[config.mk]
export PLATFORM = asap7
export DESIGN_NAME = mouse_master_sm
export DESIGN_NICKNAME = d
export VERILOG_FILES = /design/src/rtl/mouse_master_sm.sv
export SDC_FILE = /design/constraint.sdc
export NUM_CORES = 1
export LEC_CHECK = 0
export ABC_AREA = 1
export BUFFER_PORTS_ARGS = -buffer_cell BUFx2_ASAP7_75t_R
export CORE_MARGIN = 1
export CORE_UTILIZATION = 53
export CORNER = BC
export CTS_BUF_LIST = BUFx16f_ASAP7_75t_R
export DETAILED_ROUTE_END_ITERATION = 8
export PLACE_DENSITY_LB_ADDON = 0.2
export SLEW_MARGIN = 10
export SYNTH_ARGS = -nofsm -noshare
export SYNTH_HDL_FRONTEND = slang
export SYNTH_SLANG_ARGS = --single-unit
[constraint.sdc]
# times in ps, capacitances in fF
create_clock -name CLK -period 245 [get_ports CLK]
set_input_delay 12.25 -clock CLK [delete_from_list [all_inputs] [get_ports CLK]]
set_output_delay 12.25 -clock CLK [all_outputs]
set_load 1 [all_outputs]
[src/rtl/mouse_master_sm.sv]
// mouse_master_sm: host-side PS/2 mouse sequencer.
// Runs the power-up handshake (reset, self-test, optional wheel unlock,
// enable reporting) and then assembles stream-mode movement packets.
// Build option: define MOUSE_WHEEL_EN to compile in the wheel-enable
// sequence, device-ID detection and 4-byte packets.
module mouse_master_sm #(
  parameter int unsigned STARTUP_CYCLES = 5000,
  parameter int unsigned TIMEOUT_CYCLES = 2_000_000
) (
  input  logic       CLK,
  input  logic       RESET,
  output logic       SEND_BYTE,
  output logic [7:0] BYTE_TO_SEND,
  input  logic       BYTE_SENT,
  output logic       READ_ENABLE,
  input  logic [7:0] BYTE_READ,
  input  logic [1:0] BYTE_ERROR_CODE,
  input  logic       BYTE_READY,
  output logic [7:0] MOUSE_STATUS,
  output logic [7:0] MOUSE_DX,
  output logic [7:0] MOUSE_DY,
  output logic [7:0] MOUSE_DZ,
  output logic       SEND_INTERRUPT,
  output logic       INIT_DONE,
  output logic       WHEEL_MODE
);

  localparam int unsigned MAXC = (TIMEOUT_CYCLES > STARTUP_CYCLES) ? TIMEOUT_CYCLES : STARTUP_CYCLES;
  localparam int unsigned CW   = $clog2(MAXC + 1);
  localparam logic [CW-1:0] STARTUP_LAST = CW'(STARTUP_CYCLES - 1);
  localparam logic [CW-1:0] TIMEOUT_LAST = CW'(TIMEOUT_CYCLES - 1);

`ifdef MOUSE_WHEEL_EN
  localparam logic [3:0] LAST_STEP = 4'd8;
  localparam logic [3:0] ID_STEP   = 4'd7;
`else
  localparam logic [3:0] LAST_STEP = 4'd1;
`endif

  typedef enum logic [2:0] {
    ST_STARTUP,
    ST_SEND,
    ST_WAIT_SENT,
    ST_WAIT_RESP,
    ST_STREAM_B0,
    ST_STREAM_B1,
    ST_STREAM_B2,
    ST_STREAM_B3
  } state_t;

  state_t        state_q, state_d;
  logic [3:0]    step_q, step_d;
  logic [1:0]    resp_q, resp_d;
  logic [CW-1:0] cnt_q, cnt_d;
  logic          send_q, send_d;
  logic [7:0]    tx_q, tx_d;
  logic [7:0]    sh0_q, sh0_d, sh1_q, sh1_d, sh2_q, sh2_d;
  logic [7:0]    status_q, status_d, dx_q, dx_d, dy_q, dy_d, dz_q, dz_d;
  logic          irq_q, irq_d;
  logic          done_q, done_d;
  logic          wheel_q, wheel_d;
  logic          tmo, restart, advance, rx_err;

  // Command byte issued at each initialisation step.
  function automatic logic [7:0] cmd_of(input logic [3:0] s);
`ifdef MOUSE_WHEEL_EN
    case (s)
      4'd0:    return 8'hFF;
      4'd1:    return 8'hF3;
      4'd2:    return 8'hC8;
      4'd3:    return 8'hF3;
      4'd4:    return 8'h64;
      4'd5:    return 8'hF3;
      4'd6:    return 8'h50;
      4'd7:    return 8'hF2;
      default: return 8'hF4;
    endcase
`else
    return (s == 4'd0) ? 8'hFF : 8'hF4;
`endif
  endfunction

  // Expected response byte r to the command of step s.
  function automatic logic [7:0] exp_of(input logic [3:0] s, input logic [1:0] r);
    if (s == 4'd0) begin
      case (r)
        2'd0:    return 8'hFA;
        2'd1:    return 8'hAA;
        default: return 8'h00;
      endcase
    end
    return 8'hFA;
  endfunction

  // Index of the final response byte of step s.
  function automatic logic [1:0] last_of(input logic [3:0] s);
    if (s == 4'd0) return 2'd2;
`ifdef MOUSE_WHEEL_EN
    if (s == ID_STEP) return 2'd1;
`endif
    return 2'd0;
  endfunction

  assign tmo    = (cnt_q == TIMEOUT_LAST);
  assign rx_err = (BYTE_ERROR_CODE != 2'b00);

  // Next-state, counter and output-register computation.
  always_comb begin
    state_d  = state_q;
    step_d   = step_q;
    resp_d   = resp_q;
    cnt_d    = cnt_q + CW'(1);
    send_d   = 1'b0;
    tx_d     = tx_q;
    sh0_d    = sh0_q;
    sh1_d    = sh1_q;
    sh2_d    = sh2_q;
    status_d = status_q;
    dx_d     = dx_q;
    dy_d     = dy_q;
    dz_d     = dz_q;
    irq_d    = 1'b0;
    done_d   = done_q;
    wheel_d  = wheel_q;
    restart  = 1'b0;
    advance  = 1'b0;

    case (state_q)
      ST_STARTUP: begin
        if (cnt_q == STARTUP_LAST) begin
          state_d = ST_SEND;
          cnt_d   = '0;
        end
      end
      ST_SEND: begin
        send_d  = 1'b1;
        tx_d    = cmd_of(step_q);
        state_d = ST_WAIT_SENT;
        cnt_d   = '0;
      end
      ST_WAIT_SENT: begin
        if (BYTE_SENT) begin
          state_d = ST_WAIT_RESP;
          resp_d  = '0;
          cnt_d   = '0;
        end else if (tmo) begin
          restart = 1'b1;
        end
      end
      ST_WAIT_RESP: begin
        if (BYTE_READY) begin
          if (rx_err) begin
            restart = 1'b1;
`ifdef MOUSE_WHEEL_EN
          end else if (step_q == ID_STEP && resp_q == 2'd1) begin
            // ID 0x03 unlocks the wheel; ID 0x00 falls back to 3-byte packets.
            if (BYTE_READ == 8'h03) begin
              wheel_d = 1'b1;
              advance = 1'b1;
            end else if (BYTE_READ == 8'h00) begin
              wheel_d = 1'b0;
              advance = 1'b1;
            end else begin
              restart = 1'b1;
            end
`endif
          end else if (BYTE_READ != exp_of(step_q, resp_q)) begin
            restart = 1'b1;
          end else if (resp_q == last_of(step_q)) begin
            advance = 1'b1;
          end else begin
            resp_d = resp_q + 2'd1;
            cnt_d  = '0;
          end
        end else if (tmo) begin
          restart = 1'b1;
        end
      end
      ST_STREAM_B0: begin
        // No timeout while idle between packets; bit3 marks a valid first byte.
        cnt_d = '0;
        if (BYTE_READY && !rx_err && BYTE_READ[3]) begin
          sh0_d   = BYTE_READ;
          state_d = ST_STREAM_B1;
        end
      end
      ST_STREAM_B1: begin
        if (BYTE_READY) begin
          cnt_d = '0;
          if (rx_err) begin
            state_d = ST_STREAM_B0;
          end else begin
            sh1_d   = BYTE_READ;
            state_d = ST_STREAM_B2;
          end
        end else if (tmo) begin
          state_d = ST_STREAM_B0;
          cnt_d   = '0;
        end
      end
      ST_STREAM_B2: begin
        if (BYTE_READY) begin
          cnt_d = '0;
          if (rx_err) begin
            state_d = ST_STREAM_B0;
          end else if (wheel_q) begin
            sh2_d   = BYTE_READ;
            state_d = ST_STREAM_B3;
          end else begin
            status_d = sh0_q;
            dx_d     = sh1_q;
            dy_d     = BYTE_READ;
            dz_d     = 8'h00;
            irq_d    = 1'b1;
            state_d  = ST_STREAM_B0;
          end
        end else if (tmo) begin
          state_d = ST_STREAM_B0;
          cnt_d   = '0;
        end
      end
      ST_STREAM_B3: begin
        if (BYTE_READY) begin
          cnt_d   = '0;
          state_d = ST_STREAM_B0;
          if (!rx_err) begin
            status_d = sh0_q;
            dx_d     = sh1_q;
            dy_d     = sh2_q;
`ifdef MOUSE_WHEEL_EN
            dz_d     = {{4{BYTE_READ[3]}}, BYTE_READ[3:0]};
`else
            dz_d     = 8'h00;
`endif
            irq_d    = 1'b1;
          end
        end else if (tmo) begin
          state_d = ST_STREAM_B0;
          cnt_d   = '0;
        end
      end
      default: state_d = ST_STARTUP;
    endcase

    // Any init fault re-issues the reset command without the power-up wait.
    if (restart) begin
      state_d = ST_SEND;
      step_d  = '0;
      resp_d  = '0;
      cnt_d   = '0;
      wheel_d = 1'b0;
      done_d  = 1'b0;
    end
    if (advance) begin
      cnt_d  = '0;
      resp_d = '0;
      if (step_q == LAST_STEP) begin
        state_d = ST_STREAM_B0;
        done_d  = 1'b1;
      end else begin
        step_d  = step_q + 4'd1;
        state_d = ST_SEND;
      end
    end
  end

  // State and output registers.
  always_ff @(posedge CLK or negedge RESET) begin
    if (!RESET) begin
      state_q  <= ST_STARTUP;
      step_q   <= '0;
      resp_q   <= '0;
      cnt_q    <= '0;
      send_q   <= 1'b0;
      tx_q     <= '0;
      sh0_q    <= '0;
      sh1_q    <= '0;
      sh2_q    <= '0;
      status_q <= '0;
      dx_q     <= '0;
      dy_q     <= '0;
      dz_q     <= '0;
      irq_q    <= 1'b0;
      done_q   <= 1'b0;
      wheel_q  <= 1'b0;
    end else begin
      state_q  <= state_d;
      step_q   <= step_d;
      resp_q   <= resp_d;
      cnt_q    <= cnt_d;
      send_q   <= send_d;
      tx_q     <= tx_d;
      sh0_q    <= sh0_d;
      sh1_q    <= sh1_d;
      sh2_q    <= sh2_d;
      status_q <= status_d;
      dx_q     <= dx_d;
      dy_q     <= dy_d;
      dz_q     <= dz_d;
      irq_q    <= irq_d;
      done_q   <= done_d;
      wheel_q  <= wheel_d;
    end
  end

  assign SEND_BYTE      = send_q;
  assign BYTE_TO_SEND   = tx_q;
  assign READ_ENABLE    = state_q inside {ST_WAIT_RESP, ST_STREAM_B0, ST_STREAM_B1,
                                          ST_STREAM_B2, ST_STREAM_B3};
  assign MOUSE_STATUS   = status_q;
  assign MOUSE_DX       = dx_q;
  assign MOUSE_DY       = dy_q;
  assign MOUSE_DZ       = dz_q;
  assign SEND_INTERRUPT = irq_q;
  assign INIT_DONE      = done_q;
  assign WHEEL_MODE     = wheel_q;

endmodule

==> Word level (Yosys, flattened, before mapping) <==
Index checks and enable logic that the tools add are counted.
{ "word_totals": {"ff_bits": 89, "latch_bits": 0, "ramBits": 0, "rom_bits": 0, "out_inout_bits": 45, "n_memories": 0} }
{ "op_classes": {"addsub": 3, "mul": 0, "n_div": 0, "n_lt_le_gt_ge": 0, "eq_ne": 24, "shift": 0, "muxes": 84, "bitwise_logic": 1, "n_reduce_logical": 19} }
{ "ops": {"columns": ["op", "count"], "rows": [
  ["21-bit two-way mux", 10],
  ["8-bit two-way mux", 16],
  ["21-bit case mux with 5 select lines", 1],
  ["8-bit case mux with 2 select lines", 2],
  ["2-bit two-way mux", 14],
  ["4-bit != test, second input constant", 7],
  ["3-bit two-way mux", 9],
  ["1-bit two-way mux", 25],
  ["21-bit by 1-bit adder with 21-bit output, second input constant", 1],
  ["21-bit by 13-bit equality test with 1-bit output, second input constant", 1],
  ["21-bit equality test, second input constant", 1],
  ["3-bit case mux with 6 select lines", 1],
  ["4-bit two-way mux", 4],
  ["3-bit equality test, second input constant", 4],
  ["9-bit nonzero test", 1],
  ["2-bit != test, second input constant", 4],
  ["8-bit != test", 1],
  ["3-bit by 2-bit equality test with 1-bit output, second input constant", 2],
  ["6-bit AND reduction", 1],
  ["5-bit AND reduction", 1],
  ["5-bit nonzero test", 1],
  ["4-bit by 1-bit adder with 4-bit output, second input constant", 1],
  ["4-bit by 1-bit equality test with 1-bit output, second input constant", 1],
  ["4-bit logical NOT", 1],
  ["18 further kinds", 21]
]} }

==> Longest topological paths before layout <==
Gate-level depths: netlist of run 1.
{ "logic_depth": {"ltp_word": 27, "mapped_depth": 14, "depth_no_buf": 13} }

==> Worst setup path before layout of run 1 <==
Ideal clock, no wire load.
{ "synth_path": {"kind": "register to register", "start": "register step_q[0]", "end": "register cnt_q[19]", "setup_time_ps": 14.7, "arrival_ps": 249.1, "path_slack_ps": -18.8, "stages_incl_launch_ff": 13, "n_path_buf": 1, "cell_sequence": "DFFASRHQNx1 > NAND2x2 > NOR2x1 > NAND2x2 > OAI21x1 > NOR3x1 > AOI21x1 > AOI21x1 > NAND2x2 > INVx4 > OAI21x1 > BUFx12f > NOR2x2"} }
{ "synth_between": {"elab_chain_cells": 19, "word_cells_on_any_way": 36, "cone_classes": "2 x eq/ne; 33 x mux; 1 x reduce/logical"} }
{ "synth_rtl": {"columns": ["element", "line_no", "text"], "rows": [
  ["start, declared", "52", "logic [3:0] step_q, step_d;"],
  ["start signal, assigned", "288", "step_q <= step_d;"],
  ["4-bit logical NOT *", "85, 97", null],
  ["1-bit two-way mux *", "97", "if (s == 4'd0) return 2'd2;"],
  ["1-bit two-way mux", "167", "end else if (BYTE_READ != exp_of(step_q, resp_q)) begin"],
  ["1-bit two-way mux", "152", "if (rx_err) begin"],
  ["1-bit two-way mux", "151", "if (BYTE_READY) begin"],
  ["1-bit two-way mux", "128", "case (state_q)"],
  ["2-bit two-way mux", "101", "return 2'd0;"],
  ["2-bit two-way mux", "167", null],
  ["[... 4 more ...]", null, null],
  ["21-bit two-way mux", "169", "end else if (resp_q == last_of(step_q)) begin"],
  ["21-bit two-way mux", "167", null],
  ["21-bit two-way mux", "152", null],
  ["21-bit two-way mux", "151", null],
  ["21-bit case mux with 5 select lines", "128", null],
  ["21-bit two-way mux", "246", "if (restart) begin"],
  ["21-bit two-way mux *", "254", "if (advance) begin"],
  ["named net cnt_d[19]", "54", "logic [CW-1:0] cnt_q, cnt_d;"],
  ["end signal, assigned", "290", "cnt_q <= cnt_d;"],
  ["end, declared", "54", null]
]} }
Mark *: on every way through the listed nets, which the timed path passes. The rest lies on a longest branch. The select of a mux whose other input is x is not followed.
A chain may end at the register's enable or synchronous reset.

==> Worst setup path after layout of run 1 <==
{ "layout_path": {"start": "register step_q[0]", "end": "register cnt_q[13]"} }
The elaborated chain is that of the path after synthesis.

==> flow_summary.toml, run 1 <==
[clock_network]
cts_sinks = 75
clkLatencyLatePin_ps = 38
cts_root_buf = "BUFx16f"
cts_tree = "done"
cts_buffer_depth = 2
h-tree-depth = 3
cts-buffers-inserted = 9
clkTransAtPathRegs_ps = 9

[grt]
gr-usage-m4_pct = 2.03
grt_pass1_vias = 4029
grt_remaining_overflow = 0
m2_usage_pct = 19.3
grt_pass1_wl_mm = 1.82
grt_use_total_pct = 8.41
gr-usage-m3_pct = 16.8
busiest_layer = "M2"
grt_max_degree = 50

[outcome]
status = "finished with violations"
violations = "setup timing"

[power_and_ir_drop]
p_int_w = 0.00134
leakage_nw = 41.7
irDropWorstVdd_mv = 14.3
p_comb_share_pct = 44.4
seqPwrFrac_pct = 30.0
netSwitchingFraction_pct = 37.1
power_switching_w = 0.000792
p_clk_share_pct = 25.6
p_per_area_nw_per_um2 = 26900

[sta]
fin_crit_ps = 247
timing.fmax_ghz = 4.05
max_slew_margin_pct = 67.3
rsz0062_at_grt = "yes"
setup_viol = 9
timing.final.crit_share_pct = 101
final-max-slew-violation-count = 0
setup_ws_ps = -2.12
fin_tns_setup_ps = -9.83
hold_viol_final = 0
fin_skew_ps = 3.20
worst_pin_slew_ps = 105

[floorplan]
io_pins = 59
die_w_microns = 13.0
die_h_microns = 13.0
initial_core_util_pct = 54.3
core_sq_um = 118
row_count = 40
dieArea_sq_um = 169

[synthesis]
synth_ff_type = "DFFASRHQNx1"
ys_async_sr_fraction_pct = 100
synth_warnings = 1
netlist.area_leader.share_pct = 44.2
netlist_instances = 461
yosysTopAreaCell = "DFFASRHQNx1"
syn-cell-area_sq_um = 64.3
synth.distinct_cells = 35
synthTopCellsByArea = "DFFASRHQNx1, NOR2x1, AO21x1"
post-synth-top-count-cell = "DFFASRHQNx1"
synthTopCellsByCount = "DFFASRHQNx1, INVx1, NOR2x1"
seq_area_frac_synth_pct = 44.2
avgSynthCellArea_sq_um = 0.140
synth-seq-cells = 75

[worst_setup_path]
worstPathMaxFanout = 12
crit_path_start_kind = "flip-flop"
cp_slowest_stage_delay_ps = 52
endpoint_kind = "flip-flop"
critPathKind = "flip-flop to flip-flop"
crit_arrival_ps = 269
worst_ep_required_time_ps = 267
r2r_slack_ps = -2
critPathSlowestCell = "DFFASRHQNx1"
cp_cell_sequence = "AND2x2, NAND2x2, OAI21x1, NAND2x1, NOR2x1, NAND2x1, NOR2x1, NAND2x2, NAND2x2, INVx4, OAI21x1, BUFx10, NOR2x1"

[final_layout]
area_growth_pct = 23.1
n_antenna_cell = 0
drive_above_1_share_pct = 32.1
final_util_pct = 66.9
nets = 633

[place]
gp_congestion = 0.562
port_buffers = 49
hpwlAfterDp_microns = 831

[drt]
drt_iter0_drc = 59
ant_nets = 0
drt_wl_total_mm = 1.10
drc = 0
via_count = 4198
wire_per_inst_microns = 1.56
via_per_inst = 5.96
drtPass1Iterations = 4

[run]
max_cap_violations = 0

[hold_path]
hp-class = "primary input to flip-flop"
==> critical path: cells and delay by family (launching register included) <==
kind	cells	cell delay [ps]
simple gates	9	122
flops	1	52
buf+inv	2	31
compound gates	2	21
==> cell usage in the layout, fill, tap and decap left out, drive strengths merged, types with 14 or more instances in the layout <==
master     Yosys  routed
AND3          17      17
AO21          38      38
NOR2          78      78
XOR2          19      19
TIEHI          1      75
BUF           31     105
NAND2         42      42
INV           78      85
DFFASRHQN     75      75
OAI21         14      14
==> sequential cells by signal (all words and copies together), names as in the netlist, 2 cells and up <==
signal        cells
cnt_q            21
MOUSE_DX          8
MOUSE_DY          8
MOUSE_STATUS      8
sh0_q             8
sh1_q             8
step_q            4
state_q           3
BYTE_TO_SEND      2
resp_q            2
==> area by class of cell <==
class,instances,area [sq um]
clock buffer,9,2.89
clock inverter,7,0.452
fill,620,39.2
inverter,78,3.56
multi-input combinational,275,29.9
sequential,75,28.4
tap,80,2.33
tie,84,3.67
timing repair buffer,96,8.00
==> cell families after synthesis <==
group,synth area share [%]
other,0.136
buffers and inverters,9.70
and+or+nand+nor,27.4
xor gates and xnor gates,5.48
DFF,44.2
AOI/OAI and AO/OA,13.1
==> path summary, 6_finish.rpt <==
path                                           start                          end  cells after the start
worst max-delay path             step_q[0]$_DFF_PN0_          cnt_q[13]$_DFF_PN0_                     13
worst min-delay path                    BYTE_READ[1]         sh0_q[1]$_DFFE_PN0P_                      2
worst max register to register   step_q[0]$_DFF_PN0_          cnt_q[13]$_DFF_PN0_                     13
worst min register to register  sh0_q[3]$_DFFE_PN0P_  MOUSE_STATUS[3]$_DFFE_PN0P_                      2
max in group asynchronous                      RESET          cnt_q[15]$_DFF_PN0_                      4
min in group asynchronous                      RESET         sh0_q[6]$_DFFE_PN0P_                      3
==> through the flow <==
stage                     cells  hold WS, ps  setup WS [ps]  cell area (sq um)  total power, W
after floorplan             543        -4.65          -15.7               68.0         0.00141
after global placement      669         28.2          0.610               73.9         0.00156
after detailed placement    669         28.2          -2.51               73.9         0.00157
after CTS                   696        0.216          -3.62               78.2         0.00213
after global routing        704         1.38          -9.73               79.2         0.00221
final                       704         1.73          -2.12               79.2         0.00213
==> timing repair <==
| action | 4_1_cts | 5_1_grt |
|---|---|---|
| gates resized for setup | 4 | 3 |
| setup buffers | 1 | 8 |
| setup endpoints to repair | 24 | 26 |
| hold endpoints to repair | 43 | 0 |
| hold buffers | 10 | 0 |
| pin swaps | 10 | 8 |
==> metal layers <==
layer  vias to the layer above  part of all wire, %  wire [microns]
M7                           -                    0               0
M6                           0                    0               0
M5                           0                  3.7              41
M4                          45                  9.1             100
M3                         212                   51             555
M2                        2283                   36             398
M1                        1658                    -               -
==> power groups by stage <==
stage	combinational [W]	sequential, W	clock, W
final	0.000949	0.000640	0.000546
after global routing	0.000996	0.000647	0.000566
after CTS	0.000941	0.000641	0.000551
after detailed placement	0.000921	0.000647	0
after global placement	0.000916	0.000645	0
after floorplan	0.000765	0.000646	0
Note: power is estimated with default switching activity, not from simulation.
==> run 2: changes to the inputs <==
--- a/config.mk
+++ b/config.mk
@@ -6,12 +6,12 @@
 export NUM_CORES = 1
 export LEC_CHECK = 0
 export ABC_AREA = 1
-export BUFFER_PORTS_ARGS = -buffer_cell BUFx2_ASAP7_75t_R
 export CORE_MARGIN = 1
-export CORE_UTILIZATION = 53
+export CORE_UTILIZATION = 57
 export CORNER = BC
 export CTS_BUF_LIST = BUFx16f_ASAP7_75t_R
 export DETAILED_ROUTE_END_ITERATION = 8
+export DONT_BUFFER_PORTS = 1
 export PLACE_DENSITY_LB_ADDON = 0.2
 export SLEW_MARGIN = 10
 export SYNTH_ARGS = -nofsm -noshare
==> flow_summary.toml, run 2 (synthesis gave the netlist of run 1 again) <==
[place]
port_buffers = 0
hpwlAfterDp_microns = 788
post-place-ws_ps = -1.34
gp_congestion = 0.545
placed_cell_area_sq_um = 70.1

[clock_network]
cts_sinks = 75
clkTransAtPathRegs_ps = 9
cts-buffers-inserted = 9
cts_buffer_depth = 2
cts_tree = "done"
clkLatencyLatePin_ps = 38
cts_root_buf = "BUFx16f"
h-tree-depth = 3

[grt]
grt_max_degree = 76
grt_pass1_vias = 3817
grt_use_total_pct = 8.77
grt_pass1_wl_mm = 1.82
grt_remaining_overflow = 0

[drt]
ant_nets = 0
wl_m2_microns = 427
drt_iter0_drc = 66
routed-wl-m3_microns = 546
drtPass1Iterations = 4
drc = 0
m4_length_microns = 89
via_count = 4053
wire_per_inst_microns = 1.66
drt_wl_total_mm = 1.10
via_per_inst = 6.13

[sta]
fin_skew_ps = 4.44
worst_pin_slew_ps = 253
fin_crit_ps = 252
timing.final.crit_share_pct = 103
max_slew_margin_pct = 21.0
hold_viol_final = 0
final-max-slew-violation-count = 0
hold_slack_ps = 2.82
setup_viol = 10
timing.fmax_ghz = 3.97
rsz0062_at_grt = "yes"
setup_ws_ps = -7.02

[floorplan]
core_sq_um = 111
die_w_microns = 12.6
initial_core_util_pct = 57.7
dieArea_sq_um = 159
die_h_microns = 12.6
io_pins = 59
row_count = 39

[hold_path]
hp-class = "primary input to flip-flop"
holdCritStartpoint = "BYTE_READY"
min_to = "resp_q[1]$_DFFE_PN0P_"
min_path_cells = 4

[worst_setup_path]
worst_ep_required_time_ps = 267
cp_cell_sequence = "NAND2x2, NOR3x1, NAND2x1, NAND2x1, NOR3x1, AOI21x1, AOI21x1, NAND2x2, INVx4, OAI21x1, BUFx10, NOR2x2"
crit_path_start_kind = "flip-flop"
worstReg2RegStart = "step_q[3]$_DFF_PN0_"
timing.rr.end = "cnt_q[0]$_DFF_PN0_"
critPathSlowestCell = "DFFASRHQNx1"
rr_worst_depth = 12
r2r_slack_ps = -7
crit_arrival_ps = 274
endpoint_kind = "flip-flop"
worstPathMaxFanout = 12
cp_slowest_stage_delay_ps = 49
critPathKind = "flip-flop to flip-flop"

[final_layout]
final_util_pct = 67.8
final_cell_mix = "DFFASRHQNx1, TIEHIx1, INVx1, NOR2x1, AO21x1"
area_growth_pct = 17.5
regMostFlops = "cnt_q"
fin_area_sq_um = 75.6
n_antenna_cell = 0
fillers = 562
drive_above_1_share_pct = 26.8
largest_reg_flops = 21
nets = 594

[power_and_ir_drop]
leakage_nw = 38.4
irDropWorstVdd_mv = 11.0
p_per_area_nw_per_um2 = 27100
p_total_w = 0.00205

[outcome]
status = "finished with violations"
violations = "setup timing"

[run]
max_cap_violations = 0
==> run 2: cell count changes in the layout (fill, tap and decap cells not counted), sizes merged <==
| cell | change |
|---|---|
| BUF | -39 |
| INV | -2 |
==> run 2: timing repair <==
action                                  CTS  global route
endpoints found under the setup margin   11            27
hold buffers                             25             0
gates resized for setup                   0             2
pin swaps                                 0             1
hold endpoints to repair                 99             0
setup buffers                             1             3
==> run 2: power by group <==
group / switching (W) / total, W / internal, W
Combinational: 0.000500 / 0.000874 / 0.000374
Sequential: 0.0000735 / 0.000642 / 0.000569
Clock: 0.000193 / 0.000532 / 0.000339
==> run 2: per-stage QoR <==
stage                     TNS [ps]  instances
after global routing          -195        661
after floorplan               -306        543
final                        -46.5        661
after CTS                    -15.2        658
after detailed placement     -6.23        618
after global placement           0        618
==> run 2: critical path: cells and delay by family, from the launching register on <==
| kind | cells | cell delay (ps) |
|---|---|---|
| buffers and inverters | 2 | 29 |
| flip-flops | 1 | 49 |
| AND/OR/NAND/NOR | 7 | 107 |
| AO/OA/AOI/OAI | 3 | 37 |
==> run 2: area by class of cell <==
type                            instances  area [sq um]  area share [%]
Multi-Input combinational cell        275          29.7            39.3
Clock buffer                            9          2.89            3.82
Inverter                               78          3.54            4.69
Sequential cell                        75          28.4            37.6
Clock inverter                          5         0.306           0.405
Timing Repair Buffer                   57          4.80            6.34
Tie cell                               84          3.67            4.86
Tap cell                               78          2.27            3.01
==> run 2: worst max-delay path by stage <==
stage                            from             endpoint  slack [ps]  cells past startpoint
5_1_grt           step_q[2]$_DFF_PN0_  cnt_q[11]$_DFF_PN0_         -13                     12
2_1_floorplan  state_q[1]$_DFFE_PN0P_  cnt_q[19]$_DFF_PN0_         -16                     12
6_report          step_q[3]$_DFF_PN0_   cnt_q[0]$_DFF_PN0_          -7                     12
3_3_place_gp      step_q[0]$_DFF_PN0_   cnt_q[0]$_DFF_PN0_           1                     11
3_5_place_dp      step_q[0]$_DFF_PN0_   cnt_q[1]$_DFF_PN0_          -1                     11
4_1_cts           step_q[3]$_DFF_PN0_   cnt_q[8]$_DFF_PN0_          -2                     12
==> run 2: metal layers <==
metal / global-route usage (%) / vias to the layer above / part of all wire, %
M3: 17.6 / 191 / 50
M2: 19.9 / 2241 / 39
M1: - / 1579 / -
M5: 2.37 / 0 / 2.9
M4: 3.08 / 42 / 8.1
M7: 0 / - / 0
M6: 0 / 0 / 0
==> run 3: changes to the inputs <==
--- a/config.mk
+++ b/config.mk
@@ -5,7 +5,6 @@
 export SDC_FILE = /design/constraint.sdc
 export NUM_CORES = 1
 export LEC_CHECK = 0
-export ABC_AREA = 1
 export CORE_MARGIN = 1
 export CORE_UTILIZATION = 57
 export CORNER = BC
@@ -13,7 +12,8 @@
 export DETAILED_ROUTE_END_ITERATION = 8
 export DONT_BUFFER_PORTS = 1
 export PLACE_DENSITY_LB_ADDON = 0.2
-export SLEW_MARGIN = 10
+export SETUP_SLACK_MARGIN = 30.0
+export SLEW_MARGIN = 20
 export SYNTH_ARGS = -nofsm -noshare
 export SYNTH_HDL_FRONTEND = slang
 export SYNTH_SLANG_ARGS = --single-unit
==> flow_summary.toml, run 3 <==
[clock_network]
cts_tree = "done"
cts_root_buf = "BUFx16f"
clkTransAtPathRegs_ps = 9
cts_sinks = 75
cts_buffer_depth = 2
cts-buffers-inserted = 9
clkLatencyLatePin_ps = 38
h-tree-depth = 3

[worst_setup_path]
crit_top_cell = "OR3x2"
worstPathMaxFanout = 2
endpoint_kind = "flip-flop"
cp_cell_sequence = "OR5x2, OR4x2, OR3x2, OR3x2, BUFx3, OR3x4, NAND2x1, AND3x1"
crit_arrival_ps = 277
crit_path_start_kind = "flip-flop"
cp_slowest_stage_delay_ps = 42
critPathSlowestCell = "DFFASRHQNx1"
critPathKind = "flip-flop to flip-flop"
worst_ep_required_time_ps = 267
rr_worst_depth = 8

[drt]
drtPass1Iterations = 3
via_per_inst = 6.64
ant_nets = 0
drt_wl_total_mm = 1.11
wire_per_inst_microns = 1.80
drt_iter0_drc = 102
drc = 0
via_count = 4101

[power_and_ir_drop]
p_per_area_nw_per_um2 = 27200
leakage_nw = 40.8
irDropWorstVdd_mv = 11.9

[synthesis]
synth-xor-area-share_pct = 1.38
post-synth-top-count-cell = "DFFASRHQNx1"
syn-cell-area_sq_um = 58.1
synth-seq-cells = 75
yosys.area_share.adder_pct = 0
synthTopCellsByArea = "DFFASRHQNx1, NAND2x1, OA21x2"
synth.distinct_cells = 34
synthSimpleGateAreaFrac_pct = 25.5
avgSynthCellArea_sq_um = 0.143
netlist_instances = 407
seq_area_frac_synth_pct = 48.9
synth_compound_area_share_pct = 16.2
synthTopCellsByCount = "DFFASRHQNx1, NAND2x1, INVx1"
synth_comb_area_leader = "simple AND/OR/NAND/NOR gates"
synth_warnings = 1
netlist.area_leader.share_pct = 48.9
synth_ff_type = "DFFASRHQNx1"
yosysTopAreaCell = "DFFASRHQNx1"
ys_async_sr_fraction_pct = 100

[final_layout]
largest_reg_flops = 21
n_antenna_cell = 0
area_growth_pct = 24.8
fin_cells = 618
regMostFlops = "cnt_q"
fillers = 481
drive_above_1_share_pct = 31.8
final_cell_mix = "DFFASRHQNx1, TIEHIx1, NAND2x1, INVx1, BUFx3"
nets = 553
final_util_pct = 72.2

[sta]
setup_viol = 19
hold_viol_final = 0
rsz0062_at_grt = "yes"
timing.fmax_ghz = 3.92
setup_ws_ps = -10.3
max_slew_margin_pct = 81.3
worst_pin_slew_ps = 59.8
hold_slack_ps = 1.63
final-max-slew-violation-count = 0
timing.final.crit_share_pct = 104
fin_crit_ps = 255
fin_skew_ps = 4.12

[outcome]
status = "finished with violations"
violations = "setup timing"

[place]
post-place-ws_ps = -7.36
gp_congestion = 0.541
dp.cells = 567
hpwlAfterDp_microns = 742
port_buffers = 0

[grt]
grt_max_degree = 76
grt_remaining_overflow = 0
grt_pass1_wl_mm = 1.78
grt_pass1_vias = 3706
grt_use_total_pct = 9.43

[run]
max_cap_violations = 0

[hold_path]
hp-class = "primary input to asynchronous set/reset pin"

[floorplan]
initial_core_util_pct = 57.9
io_pins = 59
die_w_microns = 12.1
row_count = 37
die_h_microns = 12.1
core_sq_um = 100
dieArea_sq_um = 146
run 3: changes by cell type in the layout (fill, tap and decap cells not counted), moves of 9 or more:
cell | previous run | this run
AO21x1 | 37 | 24
NOR2x1 | 55 | 11
AND3x1 | 16 | 31
OAI21x1 | 14 | 5
XOR2x2 | 19 | 4
NOR2x2 | 23 | 3
NAND2x1 | 34 | 50
BUFx3 | 30 | 43
OA21x2 | 12 | 35
INVx1 | 74 | 49
run 3: worst paths after layout:
| kind | slack [ps] | startpoint | endpoint |
|---|---|---|---|
| max | -10 | cnt_q[0]$_DFF_PN0_ | cnt_q[18]$_DFF_PN0_ |
| min | 2 | RESET | MOUSE_DY[7]$_DFFE_PN0P_ |
| max reg2reg | -10 | cnt_q[0]$_DFF_PN0_ | cnt_q[18]$_DFF_PN0_ |
| min reg2reg | 40 | sh0_q[3]$_DFFE_PN0P_ | sh0_q[3]$_DFFE_PN0P_ |
| max in group asynchronous | 217 | RESET | cnt_q[19]$_DFF_PN0_ |
| min in group CLK | 4 | BYTE_READY | state_q[2]$_DFFE_PN0P_ |
run 3: per-layer routing:
metal / wire length, microns / share of wire, % / track usage [%] / vias up
M7: 0 / 0 / 0 / -
M6: 0 / 0 / 0 / 0
M5: 42 / 3.8 / 3.02 / 2
M4: 120 / 11 / 3.03 / 47
M3: 548 / 49 / 19.2 / 279
M2: 401 / 36 / 21.1 / 2240
M1: - / - / - / 1533
run 3: cells by family after synthesis:
logic type             after synthesis
flip-flops                          75
buffers and inverters               82
AND/OR/NAND/NOR                    158
other                                2
AO/OA/AOI/OAI                       85
XOR/XNOR                             5
run 3: cell type report:
cell class              count  area, sq um  area share, %
multi-input cells         248         25.7           35.5
flip-flops and latches     75         28.4           39.2
inverters                  49         2.14           2.96
repair buffers             72         6.94           9.57
clock buffers               9         2.89           3.98
well taps                  74         2.16           2.98
tie cells                  84         3.67           5.07
clock inverters             7        0.539          0.744
run 3: report_power, final:
group | total (W) | internal [W] | switching (W)
Sequential | 0.000658 | 0.000586 | 0.0000715
Clock | 0.000560 | 0.000347 | 0.000213
Combinational | 0.000753 | 0.000369 | 0.000384
Total | 0.00197 | 0.00130 | 0.000669
run 3: repair_timing:
| item | CTS | global route |
|---|---|---|
| pin swaps | 19 | 16 |
| setup buffers | 9 | 1 |
| hold buffers | 17 | 3 |
| resized for setup | 11 | 10 |
| cloned | 3 | 0 |
| hold endpoints to repair | 98 | 14 |
| setup endpoints to repair | 30 | 53 |
run 3: metrics by stage:
| step | power [W] | area, sq um | setup TNS (ps) |
|---|---|---|---|
| after floorplan | 0.00124 | 62.0 | -214 |
| after detailed placement | 0.00132 | 65.0 | -13.5 |
| after global placement | 0.00131 | 65.0 | -10.9 |
| after CTS | 0.00195 | 71.1 | -24.7 |
| after global routing | 0.00203 | 72.5 | -202 |
| final | 0.00197 | 72.5 | -62.6 |
run 3: critical path, delay by kind of cell, from the launching register on:
kind	cells	cell delay, ps
buf+inv	1	14
flops	1	42
simple gates	7	183
